File: src/rtl/mips_harvard_bus_bridge.sv
// Bridges a Harvard MIPS core's fetch and load/store ports onto one shared,
// stallable memory bus: one registered transaction at a time, with timeout abort.
module mips_harvard_bus_bridge #(
  parameter int ADDR_W        = 32,
  parameter int DATA_W        = 32,
  parameter int DATA_PRIORITY = 1,
  parameter int TIMEOUT       = 255
) (
  input  logic                clk,
  input  logic                reset,
  input  logic                instr_req,
  input  logic [ADDR_W-1:0]   instr_address,
  output logic [DATA_W-1:0]   instr_readdata,
  output logic                instr_valid,
  input  logic                data_read,
  input  logic                data_write,
  input  logic [ADDR_W-1:0]   data_address,
  input  logic [DATA_W-1:0]   data_writedata,
  input  logic [DATA_W/8-1:0] data_byteenable,
  output logic [DATA_W-1:0]   data_readdata,
  output logic                data_valid,
  output logic                bus_err,
  output logic [ADDR_W-1:0]   bus_address,
  output logic                bus_read,
  output logic                bus_write,
  output logic [DATA_W-1:0]   bus_writedata,
  output logic [DATA_W/8-1:0] bus_byteenable,
  input  logic                bus_waitrequest,
  input  logic [DATA_W-1:0]   bus_readdata,
  output logic [1:0]          dbg_state_o
);

  localparam int CNT_W = (TIMEOUT > 0) ? $clog2(TIMEOUT + 1) : 1;
  localparam logic [CNT_W-1:0] CNT_LAST = CNT_W'((TIMEOUT > 0) ? TIMEOUT - 1 : 0);

  // Debug encoding: 0 = IDLE, 1 = BUS, 2 = RESP.
  typedef enum logic [1:0] {IDLE = 2'd0, BUS = 2'd1, RESP = 2'd2} state_t;

  state_t           state_q;
  logic             grant_data_q;
  logic             favor_data_q;
  logic [CNT_W-1:0] cnt_q;

  logic data_req;
  logic pick_data;
  logic timeout_hit;

  // Handshake: each core port holds its request level until its one-cycle valid;
  // a bus transfer completes in a cycle with a strobe high and waitrequest low.
  assign data_req    = data_read | data_write;
  assign pick_data   = data_req & (~instr_req | (DATA_PRIORITY != 0) | favor_data_q);
  assign timeout_hit = (TIMEOUT != 0) && (cnt_q == CNT_LAST);
  assign dbg_state_o = state_q;

  always_ff @(posedge clk) begin
    if (reset) begin
      state_q        <= IDLE;
      grant_data_q   <= 1'b0;
      favor_data_q   <= 1'b1;
      cnt_q          <= '0;
      instr_readdata <= '0;
      instr_valid    <= 1'b0;
      data_readdata  <= '0;
      data_valid     <= 1'b0;
      bus_err        <= 1'b0;
      bus_address    <= '0;
      bus_read       <= 1'b0;
      bus_write      <= 1'b0;
      bus_writedata  <= '0;
      bus_byteenable <= '0;
    end else begin
      case (state_q)
        IDLE: begin
          if (instr_req || data_req) begin
            grant_data_q   <= pick_data;
            bus_address    <= pick_data ? data_address : instr_address;
            bus_writedata  <= pick_data ? data_writedata : '0;
            bus_byteenable <= pick_data ? data_byteenable : '1;
            // A simultaneous read and write request is serviced as a write.
            bus_write      <= pick_data & data_write;
            bus_read       <= ~(pick_data & data_write);
            cnt_q          <= '0;
            state_q        <= BUS;
          end
        end
        BUS: begin
          if (!bus_waitrequest) begin
            bus_read  <= 1'b0;
            bus_write <= 1'b0;
            if (bus_read) begin
              if (grant_data_q) data_readdata  <= bus_readdata;
              else              instr_readdata <= bus_readdata;
            end
            instr_valid <= ~grant_data_q;
            data_valid  <= grant_data_q;
            state_q     <= RESP;
          end else if (timeout_hit) begin
            bus_read  <= 1'b0;
            bus_write <= 1'b0;
            if (grant_data_q) data_readdata  <= '0;
            else              instr_readdata <= '0;
            instr_valid <= ~grant_data_q;
            data_valid  <= grant_data_q;
            bus_err     <= 1'b1;
            state_q     <= RESP;
          end else if (cnt_q != '1) begin
            cnt_q <= cnt_q + CNT_W'(1);
          end
        end
        RESP: begin
          instr_valid  <= 1'b0;
          data_valid   <= 1'b0;
          bus_err      <= 1'b0;
          cnt_q        <= '0;
          favor_data_q <= ~grant_data_q;
          state_q      <= IDLE;
        end
        default: state_q <= IDLE;
      endcase
    end
  end

endmodule
File: config.mk
export PLATFORM = ihp-sg13g2
export DESIGN_NAME = mips_harvard_bus_bridge
export DESIGN_NICKNAME = d
export VERILOG_FILES = /design/src/rtl/mips_harvard_bus_bridge.sv
export SDC_FILE = /design/constraint.sdc
export NUM_CORES = 1
export LEC_CHECK = 0
export BUFFER_PORTS_ARGS = -buffer_cell sg13g2_buf_4
export CAP_MARGIN = 20
export CORE_ASPECT_RATIO = 0.6
export CORE_MARGIN = 25
export CORE_UTILIZATION = 51
export DETAILED_ROUTE_END_ITERATION = 7
export GPL_TIMING_DRIVEN = 0
export PLACE_DENSITY = 0.89
export SLEW_MARGIN = 10
export SYNTH_ARGS = -nofsm -noshare
export SYNTH_HDL_FRONTEND = slang
export SYNTH_SLANG_ARGS = --single-unit
File: constraint.sdc
create_clock -name clk -period 1.5 [get_ports clk]
set_input_delay 0.225 -clock clk [delete_from_list [all_inputs] [get_ports clk]]
set_output_delay 0.225 -clock clk [all_outputs]
set_load 0.005 [all_outputs]
==> results of run 1 <==
-- where the power goes --
group | total [uW] | internal (uW) | switching, uW
clock | 4600 | 3180 | 1420
sequential | 5700 | 5620 | 80.8
combinational | 1210 | 630 | 581
total | 11500 | 9430 | 2080
-- sequential cells by signal, summed over array words and instances (netlist names), 2 cells and up --
signal	flops
bus_address	32
bus_byteenable	4
bus_writedata	32
cnt_q	8
data_readdata	32
dbg_state_o	2
instr_readdata	32
-- final timing paths --
kind,startpoint,endpoint
max,dbg_state_o[0]$_SDFFE_PP0P_,data_readdata[29]$_SDFFE_PP0P_
min,bus_readdata[10],instr_readdata[10]$_SDFFE_PP0P_
max reg2reg,dbg_state_o[0]$_SDFFE_PP0P_,data_readdata[29]$_SDFFE_PP0P_
min reg2reg,data_readdata[13]$_SDFFE_PP0P_,data_readdata[13]$_SDFFE_PP0P_
-- placed cells by master, fill, tap and decap left out, types with 34 or more instances in the layout --
cell type and instances:
a22oi_1 34, buf_1 60, buf_2 35, buf_4 277, buf_8 42, dfrbpq_1 147, inv_1 94, mux2_1 34
nand3_1 64, nor2_1 103, nor3_1 40, o21ai_1 71, tiehi 148
-- cell families (layout without fill, tap and decap cells) --
logic type | count (synthesis) | after routing | synth area share (%)
compound gates | 126 | 126 | 10.2
buf+inv | 138 | 526 | 8.50
flops | 148 | 148 | 58.6
mux | 34 | 34 | 4.99
other cells | 1 | 148 | 0.0587
simple gates | 253 | 253 | 17.6
-- worst max-delay path, cell delays in order, from the launching register on --
cell,delay (ns)
dfrbpq_2,0.21
buf_16,0.09
nor2b_2,0.15
and3_1,0.17
buf_2,0.10
buf_4,0.13
buf_2,0.10
buf_2,0.12
nand3_1,0.12
o21ai_1,0.07
-- metal layers --
| layer | track usage [%] | part of all wire (%) | vias to the layer above |
|---|---|---|---|
| Metal1 | - | - | 3394 |
| Metal2 | 30.2 | 57 | 3054 |
| Metal3 | 16.3 | 39 | 202 |
| Metal4 | 0.329 | 3.9 | 8 |
| Metal5 | 0 | 0.068 | - |
-- timing repair --
action                     CTS  global route
pin swaps                    2             1
resized for setup           11             8
setup buffers                5             0
hold buffers                 0             1
hold endpoints to repair     0             1
setup endpoints to repair   63            54
-- final cells by class --
| type | instances | area [um^2] |
|---|---|---|
| Clock inverter | 12 | 65.3 |
| Tie cell | 148 | 1070 |
| Inverter | 82 | 446 |
| Buffer | 56 | 604 |
| Sequential cell | 148 | 7250 |
| Fill cell | 849 | 4000 |
| Clock buffer | 49 | 1500 |
| Multi-Input combinational cell | 413 | 4060 |
| Timing Repair Buffer | 327 | 4440 |
-- per-stage QoR --
step | hold slack, ns | util (%) | area [um^2] | worst slack [ns]
final | 0.0295 | 82.9 | 19500 | 0.109
after global routing | 0.00825 | 82.9 | 19500 | 0.0314
after CTS | 0.00124 | 82.8 | 19400 | 0.00143
after detailed placement | 0.292 | 75.7 | 17800 | -0.102
after global placement | 0.290 | 74.2 | 17400 | 0.152
after floorplan | 0.270 | - | 13400 | 0.366
==> run_results.csv, run 1 <==
group,metric,value,unit
outcome,outcome,"finished, violations left",
outcome,violations,"fanout limit",
route,num_vias,6658,
synthesis,seq_area_frac_synth,58.6,%
placement,routabilityCongestion,0.580,
floorplanning,num_io_pins,277,
grt,track_usage,11.3,%
worst_hold_path,hp-class,"in -> reg",
cts,clkLatencyLatePin,0.36,ns
route,wl,37.0,mm
floorplanning,floorplan.initialDensity,52.7,%
synthesis,synth.distinct_cells,30,
critical_path,crit_path_end_kind,"flop",
sta,period_needed,1.39,ns
worst_hold_path,whs_path_depth,3,
power_and_ir_drop,leakage,0.442,uW
synthesis,yosysMostFrequentCell,"dfrbpq_1",
cts,clock_path_buffers,3,
power_and_ir_drop,power.total,11500,uW
grt,grt_pass1_vias,6871,
sta,fmax,719,MHz
job,cap_violations,0,
final_layout,drive_above_1_share,30.6,%
grt,grt_max_degree,17,
cts,cts.sinks,148,
synthesis,synth_flop_cell,"dfrbpq_1",
route,wl_metal2,20.9,mm
floorplanning,coreArea,23500,um^2
grt,grt.overflow.total,0,
final_layout,area_growth,57.3,%
power_and_ir_drop,ir_drop,9.84,mV
sta,maxSlewHeadroom,90.5,%
sta,tightest_slew,0.239,ns
final_layout,final_cells,1235,
placement,io_buffers,274,
synthesis,synthTopCellsByCount,"dfrbpq_1 (148), nor2_1 (104), inv_1 (82), o21ai_1 (71), nand3_1 (64)",
cts,clkTransAtPathRegs,0.03,ns
route,wl_per_cell,30.0,um
final_layout,fin_nets,1363,
grt,grt_pass1_wl,53.9,mm
sta,drv_fanout,1,
synthesis,netlist_instances,700,
floorplanning,taps,0,
sta,final.setup.tns,0,ns
cts,cts_buffers,49,
sta,rsz0062_at_grt,"no",
route,drc,0,
final_layout,n_antenna_cell,0,
critical_path,rr_worst_depth,9,
cts,htreeDepth,5,
critical_path,required,1.73,ns
critical_path,worstSetupPathType,"reg -> reg",
sta,skew,0.00784,ns
synthesis,synth_warnings,1,
synthesis,synth.top_cell.area_share,58.6,%
sta,maxSlewViolCount,0,
sta,setup_viol,0,
sta,fin_crit_sh,92.7,%
critical_path,start_kind,"flop",
critical_path,cp.arrival,1.62,ns
synthesis,syn_avg_cell_area,17.7,um^2
floorplanning,die_h,171,um
floorplanning,die-width,251,um
route,first_pass_iters,5,
synthesis,netlist_area,12400,um^2
synthesis,yosys-top-cells-area,"dfrbpq_1 (59%), nor2_1 (6.1%), o21ai_1 (5.2%), mux2_1 (5.0%), nand3_1 (4.7%)",
placement,dp_hpwl,30.3,mm
route,wl_metal3,14.6,mm
route,viasPerCell,5.39,
power_and_ir_drop,powerDensity,591,nW/um^2
floorplanning,rows,31,
route,ant_nets,0,
sta,hold_viol,0,
cts,cts_tree,"done",
cts,ctsRootBufferMaster,"buf_8",
synthesis,synth_area_leader_cell,"dfrbpq_1",
route,wl_metal4,1.46,mm
floorplanning,die-area,42800,um^2
critical_path,worstPathMaxFanout,8,
route,drt_iter0_drc,554,
grt,antenna_found_initial,0,
synthesis,ys_ff_latch,148,
critical_path,r2r_setup_slack,0.11,ns
placement,dp_cells,1168,
(Power assumes the default switching activity.)
==> run 2, diff against run 1 <==
- CORE_MARGIN: 25 -> default
- CTS_CLUSTER_DIAMETER: default -> 200
- MAX_ROUTING_LAYER: default -> Metal4
==> run_results.csv, run 2 (synthesis results as in run 1) <==
group,metric,value,unit
sta,maxSlewHeadroom,90.0,%
critical_path,path_cells,"buf_2 -> nand4_1 -> or4_1 -> a21oi_2 -> buf_2 -> buf_8 -> buf_2 -> o21ai_1",
final_layout,n_fill_cell,857,
placement,dp_cells,1168,
cts,cts_buffers,49,
final_layout,n_antenna_cell,0,
cts,clock_path_buffers,3,
critical_path,crit_family,"simple AND/OR/NAND/NOR gates",
floorplanning,die-area,36700,um^2
placement,dp_hpwl,27.9,mm
critical_path,required,1.74,ns
critical_path,rr_worst_depth,8,
final_layout,drive_above_1_share,30.5,%
final_layout,seqCellArea,7250,um^2
floorplanning,rows,31,
floorplanning,floorplan.initialDensity,52.6,%
route,num_vias,6507,
grt,track_usage,17.0,%
power_and_ir_drop,powerDensity,590,nW/um^2
sta,period_needed,1.43,ns
critical_path,cpPeakStageDelay,0.29,ns
floorplanning,taps,0,
sta,fin_crit_sh,95.2,%
sta,setup_viol,0,
outcome,violations,"fanout limit",
grt,antenna_found_initial,0,
sta,hold_viol,0,
floorplanning,coreArea,23500,um^2
critical_path,cpMostUsedCell,"buf_2",
outcome,outcome,"finished, violations left",
critical_path,cp.arrival,1.67,ns
final_layout,multiInputGateArea,4060,um^2
final_layout,fin_nets,1365,
final_layout,postLayoutCellArea,19400,um^2
route,drt_iter0_drc,419,
placement,post_dp_cell_area,17800,um^2
sta,hold_slack,0.0285,ns
sta,skew,0.00735,ns
power_and_ir_drop,power.total,11500,uW
route,drc,0,
route,ant_nets,0,
floorplanning,die_h,156,um
worst_hold_path,whs_path_depth,3,
cts,clkLatencyLatePin,0.36,ns
final_layout,mostFrequentLayoutCells,"buf_4 (275), dfrbpq_1 (148), tiehi (148)",
critical_path,r2r_setup_slack,0.07,ns
critical_path,r2r-end,"data_readdata[3]$_SDFFE_PP0P_",
grt,grt_pass1_vias,6877,
placement,pre_cts_ws,-0.0978,ns
grt,grt_pass1_wl,51.4,mm
route,first_pass_iters,5,
route,wl,34.4,mm
cts,cts.sinks,148,
worst_hold_path,min_from,"bus_readdata[16]",
route,wl_per_cell,27.8,um
critical_path,start_kind,"flop",
cts,clkTransAtPathRegs,0.03,ns
job,cap_violations,0,
critical_path,crit_path_end_kind,"flop",
final_layout,final_cells,1237,
placement,routabilityCongestion,0.706,
critical_path,crit_slowest_cell,"or4_1",
floorplanning,num_io_pins,277,
power_and_ir_drop,leakage,0.446,uW
sta,post-route-worst-setup-slack,0.0720,ns
cts,cts_hold_buf,0,
grt,grt.overflow.total,0,
power_and_ir_drop,ir_drop,15.7,mV
critical_path,cp.buffers_inverters,4,
sta,tightest_slew,0.252,ns
floorplanning,die-width,236,um
sta,rsz0062_at_grt,"no",
critical_path,worstSetupPathType,"reg -> reg",
worst_hold_path,hold_end,"instr_readdata[16]$_SDFFE_PP0P_",
cts,htreeDepth,5,
critical_path,r2r_start,"cnt_q[3]$_SDFFE_PP0P_",
final_layout,mostFrequentLayoutCell,"buf_4",
worst_hold_path,hp-class,"in -> reg",
cts,cts_tree,"done",
cts,ctsRootBufferMaster,"buf_8",
final_layout,area_growth,57.1,%
critical_path,cp-startpoint,"cnt_q[3]$_SDFFE_PP0P_",
sta,maxSlewViolCount,0,
placement,io_buffers,274,
sta,drv_fanout,1,
sta,fmax,700,MHz
route,viasPerCell,5.26,
critical_path,worstPathMaxFanout,8,
grt,grt_max_degree,17,
-- run 2: cell types whose count changed in the layout (fill, tap and decap cells not counted) --
cell and delta:
buf_2 +4, buf_1 +2, buf_4 -2, buf_8 -1, dfrbpq_1 +1, dfrbpq_2 -1
dlygate4sd3_1 -1, nor2_1 +1, nor2_2 -1
-- run 2: how the worst max path moves through the flow --
stage	to	cells past startpoint
global placement	bus_address[30]$_SDFFE_PP0P_	7
detailed placement	instr_readdata[18]$_SDFFE_PP0P_	9
global route	instr_readdata[18]$_SDFFE_PP0P_	9
finish	data_readdata[3]$_SDFFE_PP0P_	8
CTS	data_readdata[3]$_SDFFE_PP0P_	7
floorplan	data_readdata[10]$_SDFFE_PP0P_	6
-- run 2: worst reg2reg max path, delay by kind of cell (launching register included) --
kind | cells | stage delay (ns)
AND/OR/NAND/NOR | 2 | 0.46
flip-flops | 1 | 0.17
buffers and inverters | 4 | 0.44
AO/OA/AOI/OAI | 2 | 0.24
-- run 2: cell type report --
| cell class | count | area share (%) |
|---|---|---|
| buffer | 56 | 3.11 |
| clock buffer | 49 | 7.74 |
| clock inverter | 12 | 0.336 |
| inverter | 82 | 2.30 |
| multi-input combinational | 413 | 20.9 |
| sequential | 148 | 37.3 |
| tie | 148 | 5.53 |
| timing repair buffer | 329 | 22.8 |
-- run 2: metrics by stage --
| stage | TNS [ns] | utilization [%] |
|---|---|---|
| floorplan | 0 | - |
| global placement | 0 | 74.1 |
| detailed placement | -3.65 | 75.5 |
| CTS | 0 | 82.4 |
| global route | 0 | 82.6 |
| finish | 0 | 82.6 |
-- run 2: repair_timing --
item,4_1_cts,5_1_grt
pin swaps,2,3
setup endpoints to repair,55,61
setup buffers,3,5
gates resized for setup,7,10
-- run 2: routing by layer --
| metal | track usage (%) | wire length [um] | vias to the layer above |
|---|---|---|---|
| Metal5 | - | 0 | - |
| Metal4 | 0.252 | 1300 | 0 |
| Metal2 | 31.2 | 18700 | 2925 |
| Metal1 | - | - | 3398 |
| Metal3 | 19.1 | 14400 | 184 |
-- run 2: power by group --
group          switching [uW]  total, uW  internal [uW]
registers                82.5       5700           5610
logic                     563       1190            626
clock network            1390       4580           3180
==> run 3, diff against run 2 <==
- GPL_ROUTABILITY_DRIVEN: default -> 0
- RECOVER_POWER: default -> 100
==> run_results.csv, run 3 (synthesis results as in run 1) <==
group,metric,value,unit
outcome,outcome,"finished, violations left",
outcome,violations,"fanout limit",
sta,hold_viol,0,
critical_path,required,1.74,ns
critical_path,r2r_setup_slack,0.07,ns
grt,grt_pass1_vias,6877,
route,drc,0,
floorplanning,num_io_pins,277,
sta,drv_fanout,1,
critical_path,cpMostUsedCell,"buf_2",
sta,skew,0.00506,ns
power_and_ir_drop,power_frac_comb,9.9,%
sta,period_needed,1.43,ns
worst_hold_path,hp-class,"in -> reg",
grt,grt_pass1_wl,51.4,mm
cts,ctsRootBufferMaster,"buf_8",
final_layout,fin_nets,1365,
critical_path,crit_path_end_kind,"flop",
critical_path,cp.arrival,1.66,ns
sta,tightest_slew,0.264,ns
sta,fin_crit_sh,95.2,%
cts,clkTransAtPathRegs,0.02,ns
placement,io_buffers,274,
route,ant_nets,0,
route,wl_metal4,1.43,mm
floorplanning,taps,0,
grt,grt.overflow.total,0,
cts,clock_path_buffers,3,
floorplanning,die_h,156,um
grt,antenna_found_initial,0,
route,wl_metal3,14.7,mm
critical_path,r2r-end,"instr_readdata[18]$_SDFFE_PP0P_",
worst_hold_path,whs_path_depth,3,
floorplanning,coreArea,23500,um^2
power_and_ir_drop,powerDensity,592,nW/um^2
critical_path,worstSetupPathType,"reg -> reg",
power_and_ir_drop,power.clock.fraction,40.3,%
power_and_ir_drop,p_sw,2030,uW
power_and_ir_drop,swShare,17.8,%
sta,maxSlewViolCount,0,
critical_path,crit_slowest_cell,"or4_1",
sta,fmax,701,MHz
power_and_ir_drop,ir_drop,14.7,mV
critical_path,start_kind,"flop",
sta,final.setup.tns,0,ns
worst_hold_path,hold_end,"instr_readdata[16]$_SDFFE_PP0P_",
power_and_ir_drop,p_seq_share,49.9,%
final_layout,final_core_util,81.8,%
cts,cts_tree,"done",
critical_path,worstPathMaxFanout,8,
cts,htreeDepth,5,
power_and_ir_drop,leakage,0.430,uW
power_and_ir_drop,power.total,11400,uW
placement,dp_hpwl,27.9,mm
floorplanning,die-area,36700,um^2
sta,post-route-worst-setup-slack,0.0725,ns
cts,clkLatencyLatePin,0.36,ns
final_layout,n_antenna_cell,0,
final_layout,mostFrequentLayoutCells,"dfrbpq_1 (148), tiehi (148), buf_4 (136)",
sta,rsz0062_at_grt,"no",
power_and_ir_drop,p_int,9360,uW
job,cap_violations,0,
critical_path,path_cells,"buf_2 -> nand4_1 -> or4_1 -> a21oi_2 -> buf_8 -> buf_2 -> buf_2 -> o21ai_1",
floorplanning,rows,31,
cts,cts_buffers,49,
route,wl,34.6,mm
cts,cts.sinks,148,
sta,maxSlewHeadroom,89.5,%
critical_path,rr_worst_depth,8,
route,drt_iter0_drc,460,
route,num_vias,6610,
final_layout,area_growth,55.5,%
route,wl_per_cell,28.0,um
worst_hold_path,min_from,"bus_readdata[16]",
route,first_pass_iters,5,
final_layout,drive_above_1_share,18.4,%
sta,setup_viol,0,
route,viasPerCell,5.34,
placement,pre_cts_ws,-0.0978,ns
cts,cts_hold_buf,0,
floorplanning,die-width,236,um
route,wl_metal2,18.5,mm
route,highest_layer,"Metal4",
grt,track_usage,17.0,%
critical_path,cpPeakStageDelay,0.29,ns
floorplanning,floorplan.initialDensity,52.6,%
critical_path,r2r_start,"cnt_q[3]$_SDFFE_PP0P_",
grt,grt_max_degree,17,
==> run 3: cell count changes in the layout (fill, tap and decap cells not counted), sizes merged <==
| cell | delta |
|---|---|
| dlygate4sd2 | +117 |
| buf | -117 |
==> run 3: routing by layer <==
layer   track usage [%]  vias to the layer above
Metal1                -                     3398
Metal2             31.2                     3023
Metal3             19.1                      189
Metal4            0.252                        0
Metal5                -                        -
==> run 3: through the flow <==
| stage | hold slack [ns] | instance area (um^2) | std cells |
|---|---|---|---|
| floorplan | 0.270 | 13400 | 847 |
| global placement | 0.288 | 17400 | 1121 |
| detailed placement | 0.294 | 17800 | 1168 |
| CTS | 0.00513 | 19400 | 1232 |
| global route | 0.00310 | 19200 | 1237 |
| finish | 0.0242 | 19200 | 1237 |
==> run 3: layout make-up <==
type,count,area [um^2]
tie,148,1070
multi-input combinational,413,4050
inverter,82,446
sequential,148,7250
timing repair buffer,329,4270
fill,880,4280
buffer,56,573
clock inverter,12,65.3
clock buffer,49,1500
==> run 3: timing repair <==
action                     in CTS  in global routing
gates cloned                    0                  0
pin swaps                       2                  3
setup buffers                   3                  5
resized for setup               7                 10
setup endpoints to repair      55                 61
==> run 3: how the worst max path moves through the flow <==
stage                                start                         endpoint  slack, ns  cells past startpoint
2_1_floorplan  dbg_state_o[0]$_SDFFE_PP0P_   data_readdata[10]$_SDFFE_PP0P_       0.37                      6
3_3_place_gp                    data_write     bus_address[30]$_SDFFE_PP0P_       0.18                      7
3_5_place_dp   dbg_state_o[0]$_SDFFE_PP0P_  instr_readdata[18]$_SDFFE_PP0P_       -0.1                      9
4_1_cts        dbg_state_o[0]$_SDFFE_PP0P_    data_readdata[3]$_SDFFE_PP0P_      0.006                      7
5_1_grt        dbg_state_o[0]$_SDFFE_PP0P_  instr_readdata[18]$_SDFFE_PP0P_      0.003                      9
6_report             cnt_q[3]$_SDFFE_PP0P_  instr_readdata[18]$_SDFFE_PP0P_       0.07                      8
==> run 3: critical path: cells and delay by family (launching register included) <==
| family | cells | cell delay (ns) |
|---|---|---|
| AO/OA/AOI/OAI | 2 | 0.22 |
| buffers and inverters | 4 | 0.46 |
| flip-flops | 1 | 0.17 |
| AND/OR/NAND/NOR | 2 | 0.46 |
==> run 3: power groups by stage <==
stage	Sequential [uW]	Clock [uW]	Combinational, uW
after floorplan	5720	0	480
after global placement	5730	0	1080
after detailed placement	5740	0	1150
after CTS	5700	4590	1170
after global routing	5690	4790	1230
final	5680	4590	1130
